## config.mk

```make
export PLATFORM = asap7
export DESIGN_NAME = change_dispenser_flat
export DESIGN_NICKNAME = d
export VERILOG_FILES = /design/src/rtl/change_dispenser_if.sv /design/src/rtl/change_dispenser.sv /design/src/flat_wrapper.sv
export SDC_FILE = /design/constraint.sdc
export NUM_CORES = 1
export LEC_CHECK = 0
export BUFFER_PORTS_ARGS = -buffer_cell BUFx2_ASAP7_75t_R
export CAP_MARGIN = 20
export CORE_ASPECT_RATIO = 1.1
export CORE_UTILIZATION = 45
export CORNER = BC
export DETAILED_ROUTE_END_ITERATION = 7
export HOLD_SLACK_MARGIN = 6.0
export PLACE_DENSITY = 0.66
export RECOVER_POWER = 50
export SETUP_SLACK_MARGIN = 30.0
export SYNTH_ARGS = -nofsm -noshare
export SYNTH_HDL_FRONTEND = slang
export SYNTH_SLANG_ARGS = --single-unit
```

## constraint.sdc

```tcl
# times in ps, capacitances in fF
create_clock -name clock -period 390 [get_ports clock]
set_clock_uncertainty 5 [all_clocks]
set_input_delay 39 -clock clock [delete_from_list [all_inputs] [get_ports clock]]
set_output_delay 39 -clock clock [all_outputs]
set_load 1 [all_outputs]
```

## src/rtl/change_dispenser_if.sv

```systemverilog
// Refund request, coin-ejector handshake and status bundle for change_dispenser.
// HEX2/HEX1/HEX0 exist only when CHANGE_DISP_HEX_EN is defined.
interface change_dispenser_if;
  logic       refund_req;
  logic [6:0] refund_amount;
  logic       coin_ack;
  logic       restock;
  logic       err_clr;
  logic       coin_valid;
  logic [2:0] coin_sel;
  logic       busy;
  logic       done;
  logic       error;
  logic [6:0] remaining;
  logic [2:0] low_stock;
`ifdef CHANGE_DISP_HEX_EN
  logic [7:0] HEX2;
  logic [7:0] HEX1;
  logic [7:0] HEX0;

  modport slave (
    input  refund_req, refund_amount, coin_ack, restock, err_clr,
    output coin_valid, coin_sel, busy, done, error, remaining, low_stock,
           HEX2, HEX1, HEX0
  );
  modport master (
    output refund_req, refund_amount, coin_ack, restock, err_clr,
    input  coin_valid, coin_sel, busy, done, error, remaining, low_stock,
           HEX2, HEX1, HEX0
  );
`else
  modport slave (
    input  refund_req, refund_amount, coin_ack, restock, err_clr,
    output coin_valid, coin_sel, busy, done, error, remaining, low_stock
  );
  modport master (
    output refund_req, refund_amount, coin_ack, restock, err_clr,
    input  coin_valid, coin_sel, busy, done, error, remaining, low_stock
  );
`endif
endinterface

```

## src/rtl/change_dispenser.sv

```systemverilog
// Greedy change dispenser: pays a cent amount as quarters/dimes/nickels, one coin per ejector ack.
// Optional decimal 7-seg display of the amount still owed under CHANGE_DISP_HEX_EN.
module change_dispenser #(
  parameter int unsigned Q_INIT     = 4,
  parameter int unsigned D_INIT     = 4,
  parameter int unsigned N_INIT     = 4,
  parameter int unsigned STOCK_W    = 4,
  parameter int unsigned LOW_THRESH = 1
) (
  input  logic          clock,
  input  logic          resetn,
  change_dispenser_if.slave bus
);

  localparam int unsigned AMT_W = 7;
  localparam int unsigned SEL_W = 3;

  localparam logic [AMT_W-1:0] V_Q = AMT_W'(25);
  localparam logic [AMT_W-1:0] V_D = AMT_W'(10);
  localparam logic [AMT_W-1:0] V_N = AMT_W'(5);

  localparam logic [SEL_W-1:0] SEL_Q = 3'b100;
  localparam logic [SEL_W-1:0] SEL_D = 3'b010;
  localparam logic [SEL_W-1:0] SEL_N = 3'b001;

  typedef enum logic [2:0] {
    S_IDLE   = 3'd0,
    S_SELECT = 3'd1,
    S_EJECT  = 3'd2,
    S_DONE   = 3'd3,
    S_ERROR  = 3'd4
  } state_t;

  state_t             r_state;
  logic               r_coin_valid;
  logic [SEL_W-1:0]   r_coin_sel;
  logic               r_busy;
  logic               r_done;
  logic               r_error;
  logic [AMT_W-1:0]   r_remaining;
  logic [STOCK_W-1:0] r_q;
  logic [STOCK_W-1:0] r_d;
  logic [STOCK_W-1:0] r_n;

  logic               w_pick_q;
  logic               w_pick_d;
  logic               w_pick_n;
  logic [AMT_W-1:0]   w_coin_val;

  // A coin is eligible only if it fits the amount owed and is in stock.
  assign w_pick_q = (r_remaining >= V_Q) && (r_q != '0);
  assign w_pick_d = (r_remaining >= V_D) && (r_d != '0);
  assign w_pick_n = (r_remaining >= V_N) && (r_n != '0);

  always_comb begin
    w_coin_val = '0;
    case (r_coin_sel)
      SEL_Q:   w_coin_val = V_Q;
      SEL_D:   w_coin_val = V_D;
      SEL_N:   w_coin_val = V_N;
      default: w_coin_val = '0;
    endcase
  end

  always_ff @(posedge clock or negedge resetn) begin
    if (!resetn) begin
      r_state      <= S_IDLE;
      r_coin_valid <= 1'b0;
      r_coin_sel   <= '0;
      r_busy       <= 1'b0;
      r_done       <= 1'b0;
      r_error      <= 1'b0;
      r_remaining  <= '0;
      r_q          <= STOCK_W'(Q_INIT);
      r_d          <= STOCK_W'(D_INIT);
      r_n          <= STOCK_W'(N_INIT);
    end else begin
      case (r_state)
        S_IDLE: begin
          if (bus.restock) begin
            r_q <= STOCK_W'(Q_INIT);
            r_d <= STOCK_W'(D_INIT);
            r_n <= STOCK_W'(N_INIT);
          end
          if (bus.refund_req) begin
            r_remaining <= bus.refund_amount;
            r_busy      <= 1'b1;
            r_state     <= S_SELECT;
          end
        end

        S_SELECT: begin
          if (r_remaining == '0) begin
            r_done  <= 1'b1;
            r_state <= S_DONE;
          end else if (w_pick_q) begin
            r_coin_sel   <= SEL_Q;
            r_coin_valid <= 1'b1;
            r_state      <= S_EJECT;
          end else if (w_pick_d) begin
            r_coin_sel   <= SEL_D;
            r_coin_valid <= 1'b1;
            r_state      <= S_EJECT;
          end else if (w_pick_n) begin
            r_coin_sel   <= SEL_N;
            r_coin_valid <= 1'b1;
            r_state      <= S_EJECT;
          end else begin
            r_error <= 1'b1;
            r_state <= S_ERROR;
          end
        end

        // Hold the coin request until the ejector takes it, then charge it off.
        S_EJECT: begin
          if (bus.coin_ack) begin
            r_remaining  <= r_remaining - w_coin_val;
            r_coin_valid <= 1'b0;
            r_coin_sel   <= '0;
            r_state      <= S_SELECT;
            case (r_coin_sel)
              SEL_Q:   if (r_q != '0) r_q <= r_q - STOCK_W'(1);
              SEL_D:   if (r_d != '0) r_d <= r_d - STOCK_W'(1);
              SEL_N:   if (r_n != '0) r_n <= r_n - STOCK_W'(1);
              default: ;
            endcase
          end
        end

        S_DONE: begin
          r_done  <= 1'b0;
          r_busy  <= 1'b0;
          r_state <= S_IDLE;
        end

        S_ERROR: begin
          if (bus.restock) begin
            r_q <= STOCK_W'(Q_INIT);
            r_d <= STOCK_W'(D_INIT);
            r_n <= STOCK_W'(N_INIT);
          end
          if (bus.err_clr) begin
            r_error     <= 1'b0;
            r_busy      <= 1'b0;
            r_remaining <= '0;
            r_state     <= S_IDLE;
          end
        end

        default: begin
          r_coin_valid <= 1'b0;
          r_coin_sel   <= '0;
          r_busy       <= 1'b0;
          r_done       <= 1'b0;
          r_error      <= 1'b0;
          r_state      <= S_IDLE;
        end
      endcase
    end
  end

  assign bus.coin_valid = r_coin_valid;
  assign bus.coin_sel   = r_coin_sel;
  assign bus.busy       = r_busy;
  assign bus.done       = r_done;
  assign bus.error      = r_error;
  assign bus.remaining  = r_remaining;
  assign bus.low_stock  = {(r_q <= STOCK_W'(LOW_THRESH)),
                           (r_d <= STOCK_W'(LOW_THRESH)),
                           (r_n <= STOCK_W'(LOW_THRESH))};

`ifdef CHANGE_DISP_HEX_EN
  // Active-low {dp,g..a} segment pattern for one decimal digit, dp always off.
  function automatic logic [7:0] seg7(input logic [3:0] digit);
    case (digit)
      4'd0:    seg7 = 8'b11000000;
      4'd1:    seg7 = 8'b11111001;
      4'd2:    seg7 = 8'b10100100;
      4'd3:    seg7 = 8'b10110000;
      4'd4:    seg7 = 8'b10011001;
      4'd5:    seg7 = 8'b10010010;
      4'd6:    seg7 = 8'b10000010;
      4'd7:    seg7 = 8'b11111000;
      4'd8:    seg7 = 8'b10000000;
      4'd9:    seg7 = 8'b10010000;
      default: seg7 = 8'b11111111;
    endcase
  endfunction

  logic [AMT_W-1:0] w_hund;
  logic [AMT_W-1:0] w_tens;
  logic [AMT_W-1:0] w_ones;

  always_comb begin
    w_hund = r_remaining / AMT_W'(100);
    w_tens = (r_remaining / AMT_W'(10)) % AMT_W'(10);
    w_ones = r_remaining % AMT_W'(10);
  end

  assign bus.HEX2 = seg7(w_hund[3:0]);
  assign bus.HEX1 = seg7(w_tens[3:0]);
  assign bus.HEX0 = seg7(w_ones[3:0]);
`endif

endmodule

```

## src/flat_wrapper.sv

```systemverilog
// flat-port wrapper written by rule: the top's interface ports become plain ports
module change_dispenser_flat 
#(
  parameter int unsigned Q_INIT     = 4,
  parameter int unsigned D_INIT     = 4,
  parameter int unsigned N_INIT     = 4,
  parameter int unsigned STOCK_W    = 4,
  parameter int unsigned LOW_THRESH = 1
)
  (clock, resetn, bus_refund_req, bus_refund_amount, bus_coin_ack, bus_restock, bus_err_clr, bus_coin_valid, bus_coin_sel, bus_busy, bus_done, bus_error, bus_remaining, bus_low_stock);
  change_dispenser_if bus_i ();
  input  logic clock;
  input  logic resetn;
  input wire logic [$bits(bus_i.refund_req)-1:0] bus_refund_req;
  input wire logic [$bits(bus_i.refund_amount)-1:0] bus_refund_amount;
  input wire logic [$bits(bus_i.coin_ack)-1:0] bus_coin_ack;
  input wire logic [$bits(bus_i.restock)-1:0] bus_restock;
  input wire logic [$bits(bus_i.err_clr)-1:0] bus_err_clr;
  output wire logic [$bits(bus_i.coin_valid)-1:0] bus_coin_valid;
  output wire logic [$bits(bus_i.coin_sel)-1:0] bus_coin_sel;
  output wire logic [$bits(bus_i.busy)-1:0] bus_busy;
  output wire logic [$bits(bus_i.done)-1:0] bus_done;
  output wire logic [$bits(bus_i.error)-1:0] bus_error;
  output wire logic [$bits(bus_i.remaining)-1:0] bus_remaining;
  output wire logic [$bits(bus_i.low_stock)-1:0] bus_low_stock;
  assign bus_i.refund_req = bus_refund_req;
  assign bus_i.refund_amount = bus_refund_amount;
  assign bus_i.coin_ack = bus_coin_ack;
  assign bus_i.restock = bus_restock;
  assign bus_i.err_clr = bus_err_clr;
  assign bus_coin_valid = bus_i.coin_valid;
  assign bus_coin_sel = bus_i.coin_sel;
  assign bus_busy = bus_i.busy;
  assign bus_done = bus_i.done;
  assign bus_error = bus_i.error;
  assign bus_remaining = bus_i.remaining;
  assign bus_low_stock = bus_i.low_stock;
  change_dispenser #(.Q_INIT(Q_INIT), .D_INIT(D_INIT), .N_INIT(N_INIT), .STOCK_W(STOCK_W), .LOW_THRESH(LOW_THRESH)) u_core (.clock(clock), .resetn(resetn), .bus(bus_i));
endmodule
```

==> metrics, run 1 <==
switching pwr=around 0.38 mW; Synthesis Warnings=1; RSZ-0062 raised after global routing=no; RR Endpoint=u_core.bus.remaining[4]; Sw Ratio=0.442; headroom to the max-slew limit=0.678; share of cells above drive strength 1=0.341; Synth Register Bits=29; Post-DP HPWL=between 400 and 500 µm; # nets final=300; Post-synth ARST share=1.00; DR WL/cell=1.78 µm; Mean Syn Cell Area=0.134 µm²; DRT Pass-1 Iters=4; WL M3=305 µm; vias in the first global route=about 2,200; slowest stage delay, CP=63 ps; H-tree Lvls=2; first-pass GRT wire length=roughly 1 mm; Max Root-Sink Buffers=2; Crit-path slowest cell=DFFASRHQNx1; num rows=32; crit path launch=u_core.bus.coin_sel[2]; Max-cap violations=0; antenna-violating nets left=0; CP required=a little over 400 ps; DP Area=35.4 µm²; synthesized instance count=235; reg2reg setup slack=104 ps; crit path DAT=305 ps; CP Launch Type=register; WS Path Type=register to register; Worst Path Max Fanout=8; Clock Latency Late Sink=37 ps; top post-synthesis cells by area=DFFASRHQNx1, AND3x1, AO21x1; die span in x=approximately 10 µm; Final Hold Fails=0; Syn Std Cell Area=roughly 31 µm²; core area=68.6 µm²; Cell variety after synth=45; status=finished, final reports clean; top cell type by total area after synthesis=DFFASRHQNx1; top_reg_cell synth=DFFASRHQNx1; TritonCTS sink count=29; reg2reg start=u_core.bus.coin_sel[2]; worst hold slack=slightly below 10 ps; share of power burned in registers=0.297; most frequent cells in the layout=BUFx2, DFFASRHQNx1, TIEHIx1, INVx1, AND3x1; post-layout util=0.527; CTS tree=done; WL M4=~53 µm; fill count=377; CTS clk-pin slew, worst paths=between 20 and 25 ps; crit path time final=between 200 and 300 ps; cells along the critical path=INVx4 > AND3x1 > OA21x2 > FAx1 > INVx1 > OA211x2 > OAI21x1 > AND4x1 > OR4x1 > OA21x2; vias per cell=slightly below 7; Clk pwr share=0.085; CP endpoint=u_core.bus.remaining[4]; total CTS buffers=5; DIE AREA=107 µm²; sequential element share of the synthesized area=0.349; Slew @ Worst Pin=just over 100 ps; post-route setup TNS=0 ps; Finished Layout Cells=351; CP dominant cell by count=OA21x2; Leakage=18.2 nW; Slew Viols, Final=0; fmax=3500 MHz; highest routed layer=M5; total gr overflow=0; DRC=0; Comb pwr share=0.618; routed vias=about 2,400; ANT cells=0; DR iter-0 viols=93; RD Place Congestion=0.553; Setup WS post-layout=between 100 and 150 ps; Area Growth Syn to Fin=14.8%; final instance area=about 36 µm²; Tot Pwr=0.866 mW; commonest non-fill, non-tap cell in the layout=BUFx2; Setup WS pre-CTS=108 ps; Critical Path Sink Type=register; I/O pin cnt=30; Initial Util=0.459; root buf cell=BUFx2; Final Setup Violations=0; dpl cells=342; M2 WL=244 µm; largest net degree at the start of global routing=30; Total GRT Usage=0.0743; fin crit share=0.733; die extent in y=10.8 µm; reg2reg path depth=10; Buffers on Ports=29; internal power=approximately 0.48 mW; Min-Delay Path Class=input port to asynchronous set/reset pin; Synth top area share=0.349; total wire length=626 µm; maximum vdd drop=4.05 mV; PwrDens=24,000 mW/mm²
## how the worst min path moves through the flow
stage	end	slack, ps	depth (start not counted)
final	u_core.r_n[1]	10	1
after floorplan	u_core.r_d[2]	8	0
after detailed placement	u_core.r_n[3]	35	1
after global routing	u_core.r_d[3]	10	1
after global placement	u_core.r_n[3]	34	1
after CTS	u_core.r_n[1]	11	1
## layout make-up
cell class,count,area [µm²],share of cell area
inverters,27,1.28,0.0355
flip-flops and latches,29,11.0,0.304
clock inverters,1,0.0729,0.00202
clock buffers,7,0.612,0.0169
repair buffers,30,2.19,0.0605
tie cells,29,1.27,0.0351
well taps,64,1.87,0.0516
multi-input cells,164,17.9,0.494
## routing by layer
metal,global-route usage,vias up
M7,0,-
M2,0.166,1306
M5,0.0278,0
M3,0.146,138
M1,-,910
M6,0,0
M4,0.0233,24
## kinds of logic after synthesis
logic type / count (synthesis) / share of synthesized area
compound gates: 67 / 0.247
xor+xnor: 12 / 0.0620
fa+ha+maj: 2 / 0.0106
buf+inv: 41 / 0.0824
flops: 29 / 0.349
other cells: 1 / 0.00139
simple gates: 83 / 0.247
## synth_stat cells, types with 2 or more instances
cell type,n
AND2x2,12
AND3x1,21
AND4x1,10
AND4x2,3
AND5x1,3
AO21x1,20
AO221x1,3
AO22x1,3
AO32x1,7
AOI21x1,5
BUFx2,4
BUFx3,7
BUFx6f,2
DFFASRHQNx1,29
INVx1,23
INVx2,2
NAND2x1,6
NOR2x1,10
OA211x2,4
OA21x2,10
OA31x2,2
OAI21x1,6
OR2x2,7
OR3x1,5
OR4x1,2
XNOR2x1,2
XNOR2x2,5
XOR2x2,5
## power groups by stage
stage / Clock, mW / Sequential (mW) / Combinational, mW
after floorplan: 0 / 0.216 / 0.525
after global placement: 0 / 0.259 / 0.533
after detailed placement: 0 / 0.259 / 0.534
after CTS: 0.0756 / 0.256 / 0.535
after global routing: 0.0795 / 0.262 / 0.558
final: 0.0737 / 0.257 / 0.536
## critical path: cells and delay by family (launching register included)
kind	cells	cell delay, ps
buf+inv	2	29
simple gates	3	67
compound gates	4	86
flops	1	63
fa+ha+maj	1	22
## state kept, by name (all words and copies together), names as in the netlist
name                   count
u_core.bus.busy            1
u_core.bus.coin_sel        3
u_core.bus.coin_valid      1
u_core.bus.done            1
u_core.bus.error           1
u_core.bus.remaining       7
u_core.r_d                 4
u_core.r_n                 4
u_core.r_q                 4
u_core.r_state             3
## repair_timing
item	in CTS	in global routing
hold endpoints to repair	1	0
hold buffers	1	0
setup buffers	0	0
gates resized for setup	0	0
Power figures use the tool's default switching activity.
==> inputs of run 2 (changes only) <==
- clock period: 390 -> 288 ps (I/O delays scaled with it)
==> run 2 against run 1 <==
Compared with the run above: fmax increased by 12%; worst hold slack got worse by 1.8 ps; non-clock buffer count increased by 13; critical path depth increased by 1; flip-flop and latch count unchanged; clock-buffer cell count unchanged; largest cell class unchanged; power increased by 43%; combinational power increased by 47%; register-to-register slack got worse by 71 ps; final cell count increased by 3.7%; worst setup slack got worse by 71 ps.
==> metrics, run 2 (synthesis results as in run 1) <==
most frequent cells in the layout=BUFx2, DFFASRHQNx1, TIEHIx1, INVx1, AND3x1; fin crit share=0.887; routed vias=2,516; total CTS buffers=5; Comb pwr share=0.634; Max Root-Sink Buffers=2; die extent in y=about 11 µm; # nets final=313; final instance area=37.5 µm²; status=finished, final reports clean; DP Area=35.8 µm²; Total GRT Usage=0.0763; Buffers on Ports=29; largest net degree at the start of global routing=30; CP delay by family, top=compound AO/OA/AOI/OAI gates; cells along the critical path=BUFx2 > INVx4 > AND3x1 > OA21x2 > FAx1 > INVx1 > OA211x2 > OAI21x1 > AND4x1 > OR4x1 > OA21x2; vias in the first global route=2,289; total wire length=655 µm; share of cells above drive strength 1=0.370; CTS tree=done; Slew @ Worst Pin=101 ps; Sw Ratio=0.429; num rows=32; H-tree Lvls=2; vias per cell=around 6.9; max reg flops=7; CP dominant cell by count=OA21x2; Critical Path Sink Type=register; crit path DAT=278 ps; maximum vdd drop=5.79 mV; Final Setup Violations=0; Post-DP HPWL=478 µm; RD Place Congestion=about 0.55; fmax=3910 MHz; Hold Crit Depth=3; commonest non-fill, non-tap cell in the layout=BUFx2; Clock Latency Late Sink=38 ps; crit path time final=255 ps; Tot Pwr=roughly 1.2 mW; Initial Util=0.459; reg2reg start=u_core.bus.coin_sel[2]; post-route setup TNS=0 ps; Final Hold Fails=0; RR Endpoint=u_core.bus.remaining[4]; CP Launch Type=register; RSZ-0062 raised after global routing=no; die span in x=9.98 µm; DR WL/cell=1.80 µm; Area Growth Syn to Fin=18.9%; core area=68.6 µm²; Worst Path Max Fanout=6; Crit-path slowest cell=DFFASRHQNx1; reg2reg setup slack=33 ps; WS Path Type=register to register; WHS Endpoint=u_core.bus.remaining[3]; I/O pin cnt=30; CTS clk-pin slew, worst paths=23 ps; worst path bufs/invs=3; CP required=310 ps; ANT cells=0; worst hold slack=roughly 8 ps; first-pass GRT wire length=1.04 mm; Max-cap violations=0; total gr overflow=0; DRT Pass-1 Iters=4; root buf cell=BUFx2; Min-Delay Path Class=input port to register; share of power burned in registers=0.260; Leakage=19.5 nW; DIE AREA=between 100 and 150 µm²; Clk pwr share=0.106; hold path start=bus_refund_amount[3]; TritonCTS sink count=29; reg2reg path depth=11; slowest stage delay, CP=46 ps; DR iter-0 viols=69; antenna-violating nets left=0; post-layout util=0.546; Slew Viols, Final=0; switching pwr=about 0.53 mW; headroom to the max-slew limit=0.684; PwrDens=around 33,000 mW/mm²; internal power=0.710 mW; DRC=0
[run 2: changes by cell type in the layout (fill, tap and decap cells not counted), sizes merged]
cell,delta
BUF,+13
[run 2: metal layers]
metal | vias up | wire [µm] | track usage
M1 | 934 | - | -
M4 | 22 | 44 | 0.0156
M5 | 0 | 19 | 0.0234
M6 | 0 | 0 | 0
M7 | - | 0 | 0
M3 | 144 | 331 | 0.156
M2 | 1416 | 260 | 0.174
[run 2: per-stage QoR]
step           setup slack (ps)  cells
4_1_cts                    32.1    361
6_report                   32.6    364
3_5_place_dp               28.8    347
2_1_floorplan              22.7    263
3_3_place_gp               31.6    347
5_1_grt                    26.6    364
[run 2: repair_timing]
| item | 4_1_cts | 5_1_grt |
|---|---|---|
| hold endpoints to repair | 27 | 0 |
| endpoints found under the setup margin | 2 | 2 |
| cloned | 0 | 0 |
| pin swaps | 0 | 1 |
| hold buffers | 3 | 0 |
| resized for setup | 0 | 1 |
| setup buffers | 3 | 3 |
[run 2: area by class of cell]
type	instances	area (µm²)
fillers	396	31.1
clock inverters	1	0.0875
tie cells	29	1.27
multi-input cells	164	17.9
clock buffers	7	0.831
well taps	64	1.87
inverters	27	1.27
repair buffers	43	3.28
flip-flops and latches	29	11.0
[run 2: how the worst max path moves through the flow]
stage	startpoint	to	slack [ps]	cells past startpoint
5_1_grt	u_core.bus.coin_sel[0]	u_core.bus.remaining[4]	27	10
3_3_place_gp	u_core.bus.coin_sel[2]	u_core.bus.remaining[4]	32	10
4_1_cts	u_core.bus.coin_sel[1]	u_core.bus.remaining[4]	32	9
3_5_place_dp	u_core.bus.coin_sel[2]	u_core.bus.remaining[4]	29	10
6_report	u_core.bus.coin_sel[2]	u_core.bus.remaining[4]	33	11
2_1_floorplan	u_core.bus.coin_sel[2]	u_core.bus.remaining[4]	23	11
[run 2: power by group through the flow]
| stage | clock (mW) | sequential (mW) | combinational, mW |
|---|---|---|---|
| 3_5_place_dp | 0 | 0.334 | 0.760 |
| 3_3_place_gp | 0 | 0.333 | 0.759 |
| 2_1_floorplan | 0 | 0.292 | 0.712 |
| 6_report | 0.132 | 0.323 | 0.788 |
| 4_1_cts | 0.134 | 0.323 | 0.782 |
| 5_1_grt | 0.138 | 0.328 | 0.823 |
[run 2: worst reg2reg max path, stage by stage (launching register included)]
cell	delay [ps]
DFFASRHQNx1	46
BUFx2	21
INVx4	8
AND3x1	14
OA21x2	20
FAx1	19
INVx1	18
OA211x2	26
OAI21x1	16
AND4x1	25
OR4x1	12
OA21x2	15
==> inputs of run 3 (changes only) <==
- CELL_PAD_IN_SITES_DETAIL_PLACEMENT: default -> 1
- CELL_PAD_IN_SITES_GLOBAL_PLACEMENT: default -> 1
- PLACE_DENSITY: 0.66 -> default
- PLACE_DENSITY_LB_ADDON: default -> 0.1
==> run 3 against run 2 <==
Compared with the run above: sequential share of layout area did not move; flip-flop and latch count did not move; worst hold slack got worse by 0.60 ps; clock power barely moved; global-route usage rose by 0.63 points; routed wire length rose by 4.1%; via count fell by 2.8%; largest power group unchanged.
==> metrics, run 3 (synthesis results as in run 1) <==
status=finished, final reports clean; die extent in y=about 11 µm; CTS clk-pin slew, worst paths=24 ps; Leakage=19.5 nW; most frequent cells in the layout=BUFx2, DFFASRHQNx1, TIEHIx1, INVx1, AND3x1; Setup WS pre-CTS=28.6 ps; H-tree Lvls=2; die span in x=9.98 µm; first-pass GRT wire length=1.11 mm; PwrDens=33,200 mW/mm²; Tot Pwr=1.24 mW; final instance area=roughly 37 µm²; Setup WS post-layout=32.7 ps; fin crit share=0.887; total CTS buffers=5; slowest stage delay, CP=between 40 and 50 ps; root buf cell=BUFx2; share of cells above drive strength 1=0.367; M2 WL=roughly 270 µm; DP Area=36.0 µm²; Total GRT Usage=0.0825; # nets final=roughly 310; WS Path Type=register to register; Min-Delay Path Class=input port to asynchronous set/reset pin; fmax=3920 MHz; CP Launch Type=register; Critical Path Sink Type=register; total wire length=682 µm; DIE AREA=107 µm²; reg2reg start=u_core.bus.coin_sel[0]; Clock Latency Late Sink=38 ps; max reg flops=7; Initial Util=0.459; cells along the critical path=INVx1 > OR3x2 > INVx1 > FAx1 > INVx1 > OA211x2 > OAI21x1 > AOI221x1 > OR2x2 > AO32x1; DRT Pass-1 Iters=4; Max-cap violations=0; post_cts resized=0; routed vias=2,446; WL M4=38 µm; RD Place Congestion=0.542; DR iter-0 viols=49; DR WL/cell=1.87 µm; Final Setup Violations=0; Worst Path Max Fanout=6; Slew Viols, Final=0; Crit-path slowest cell=DFFASRHQNx1; num rows=32; vias in the first global route=2,362; Max Root-Sink Buffers=2; core area=68.6 µm²; commonest non-fill, non-tap cell in the layout=BUFx2; crit path launch=u_core.bus.coin_sel[0]; Post-DP HPWL=518 µm; CP required=308 ps; antenna-violating nets left=0; post-route setup TNS=0 ps; WL M3=347 µm; headroom to the max-slew limit=0.681; crit path time final=255 ps; CTS tree=done; Final Hold Fails=0; ANT cells=0; RSZ-0062 raised after global routing=no; TritonCTS sink count=29; total gr overflow=0; maximum vdd drop=4.93 mV; post-layout util=0.546; CP dominant cell by count=INVx1; DRC=0; largest net degree at the start of global routing=30; crit path DAT=roughly 280 ps; I/O pin cnt=30; vias per cell=6.72; Buffers on Ports=29; Area Growth Syn to Fin=18.9%; Slew @ Worst Pin=102 ps
-- run 3: cell types whose count changed in the layout (fill, tap and decap cells not counted) --
| cell | previous run | this run |
|---|---|---|
| INVx1 | 23 | 24 |
| BUFx3 | 10 | 11 |
| INVx2 | 3 | 2 |
| BUFx2 | 38 | 37 |
-- run 3: layout make-up --
class	count	area, µm²
Sequential cell	29	11.0
Clock buffer	7	0.831
Tie cell	29	1.27
Clock inverter	1	0.0875
Inverter	27	1.25
Timing Repair Buffer	43	3.30
Multi-Input combinational cell	164	17.9
Fill cell	523	31.1
Tap cell	64	1.87
-- run 3: final timing paths --
kind / endpoint / slack, ps / depth (start not counted)
worst max-delay path: u_core.bus.remaining[6] / 33 / 10
worst min-delay path: u_core.r_d[3] / 7 / 2
worst max register to register: u_core.bus.remaining[6] / 33 / 10
worst min register to register: u_core.r_n[3] / 35 / 1
max in group asynchronous: u_core.r_d[2] / 221 / 2
min in group clock: u_core.bus.remaining[3] / 8 / 3
-- run 3: repair_timing --
item | 4_1_cts | 5_1_grt
setup buffers | 2 | 2
hold buffers | 3 | 0
endpoints found under the hold margin | 27 | 0
pin swaps | 0 | 1
endpoints found under the setup margin | 2 | 2
-- run 3: per-layer routing --
layer	GRT usage	share of wire
M2	0.181	0.40
M3	0.172	0.51
M4	0.0183	0.056
M5	0.0299	0.035
M6	0	0
M7	0	0
-- run 3: metrics by stage --
stage	cells	hold slack [ps]
2_1_floorplan	263	-1.99
3_3_place_gp	349	33.8
3_5_place_dp	349	34.4
4_1_cts	362	7.05
5_1_grt	364	6.01
6_report	364	7.45
-- run 3: where the power goes --
part | switching [mW] | total, mW | internal (mW) | leakage (nW)
Combinational | 0.376 | 0.788 | 0.413 | 15.5
Clock | 0.0593 | 0.131 | 0.0722 | 0.739
Sequential | 0.100 | 0.325 | 0.225 | 3.26
Total | 0.535 | 1.24 | 0.710 | 19.5
-- run 3: worst max-delay path, delay by kind of cell, from the launching register on --
family	cells	cell delay (ps)
DFF	1	49
buffers and inverters	3	49
and+or+nand+nor	2	49
adders and majority gates	1	22
AOI/OAI and AO/OA	4	68
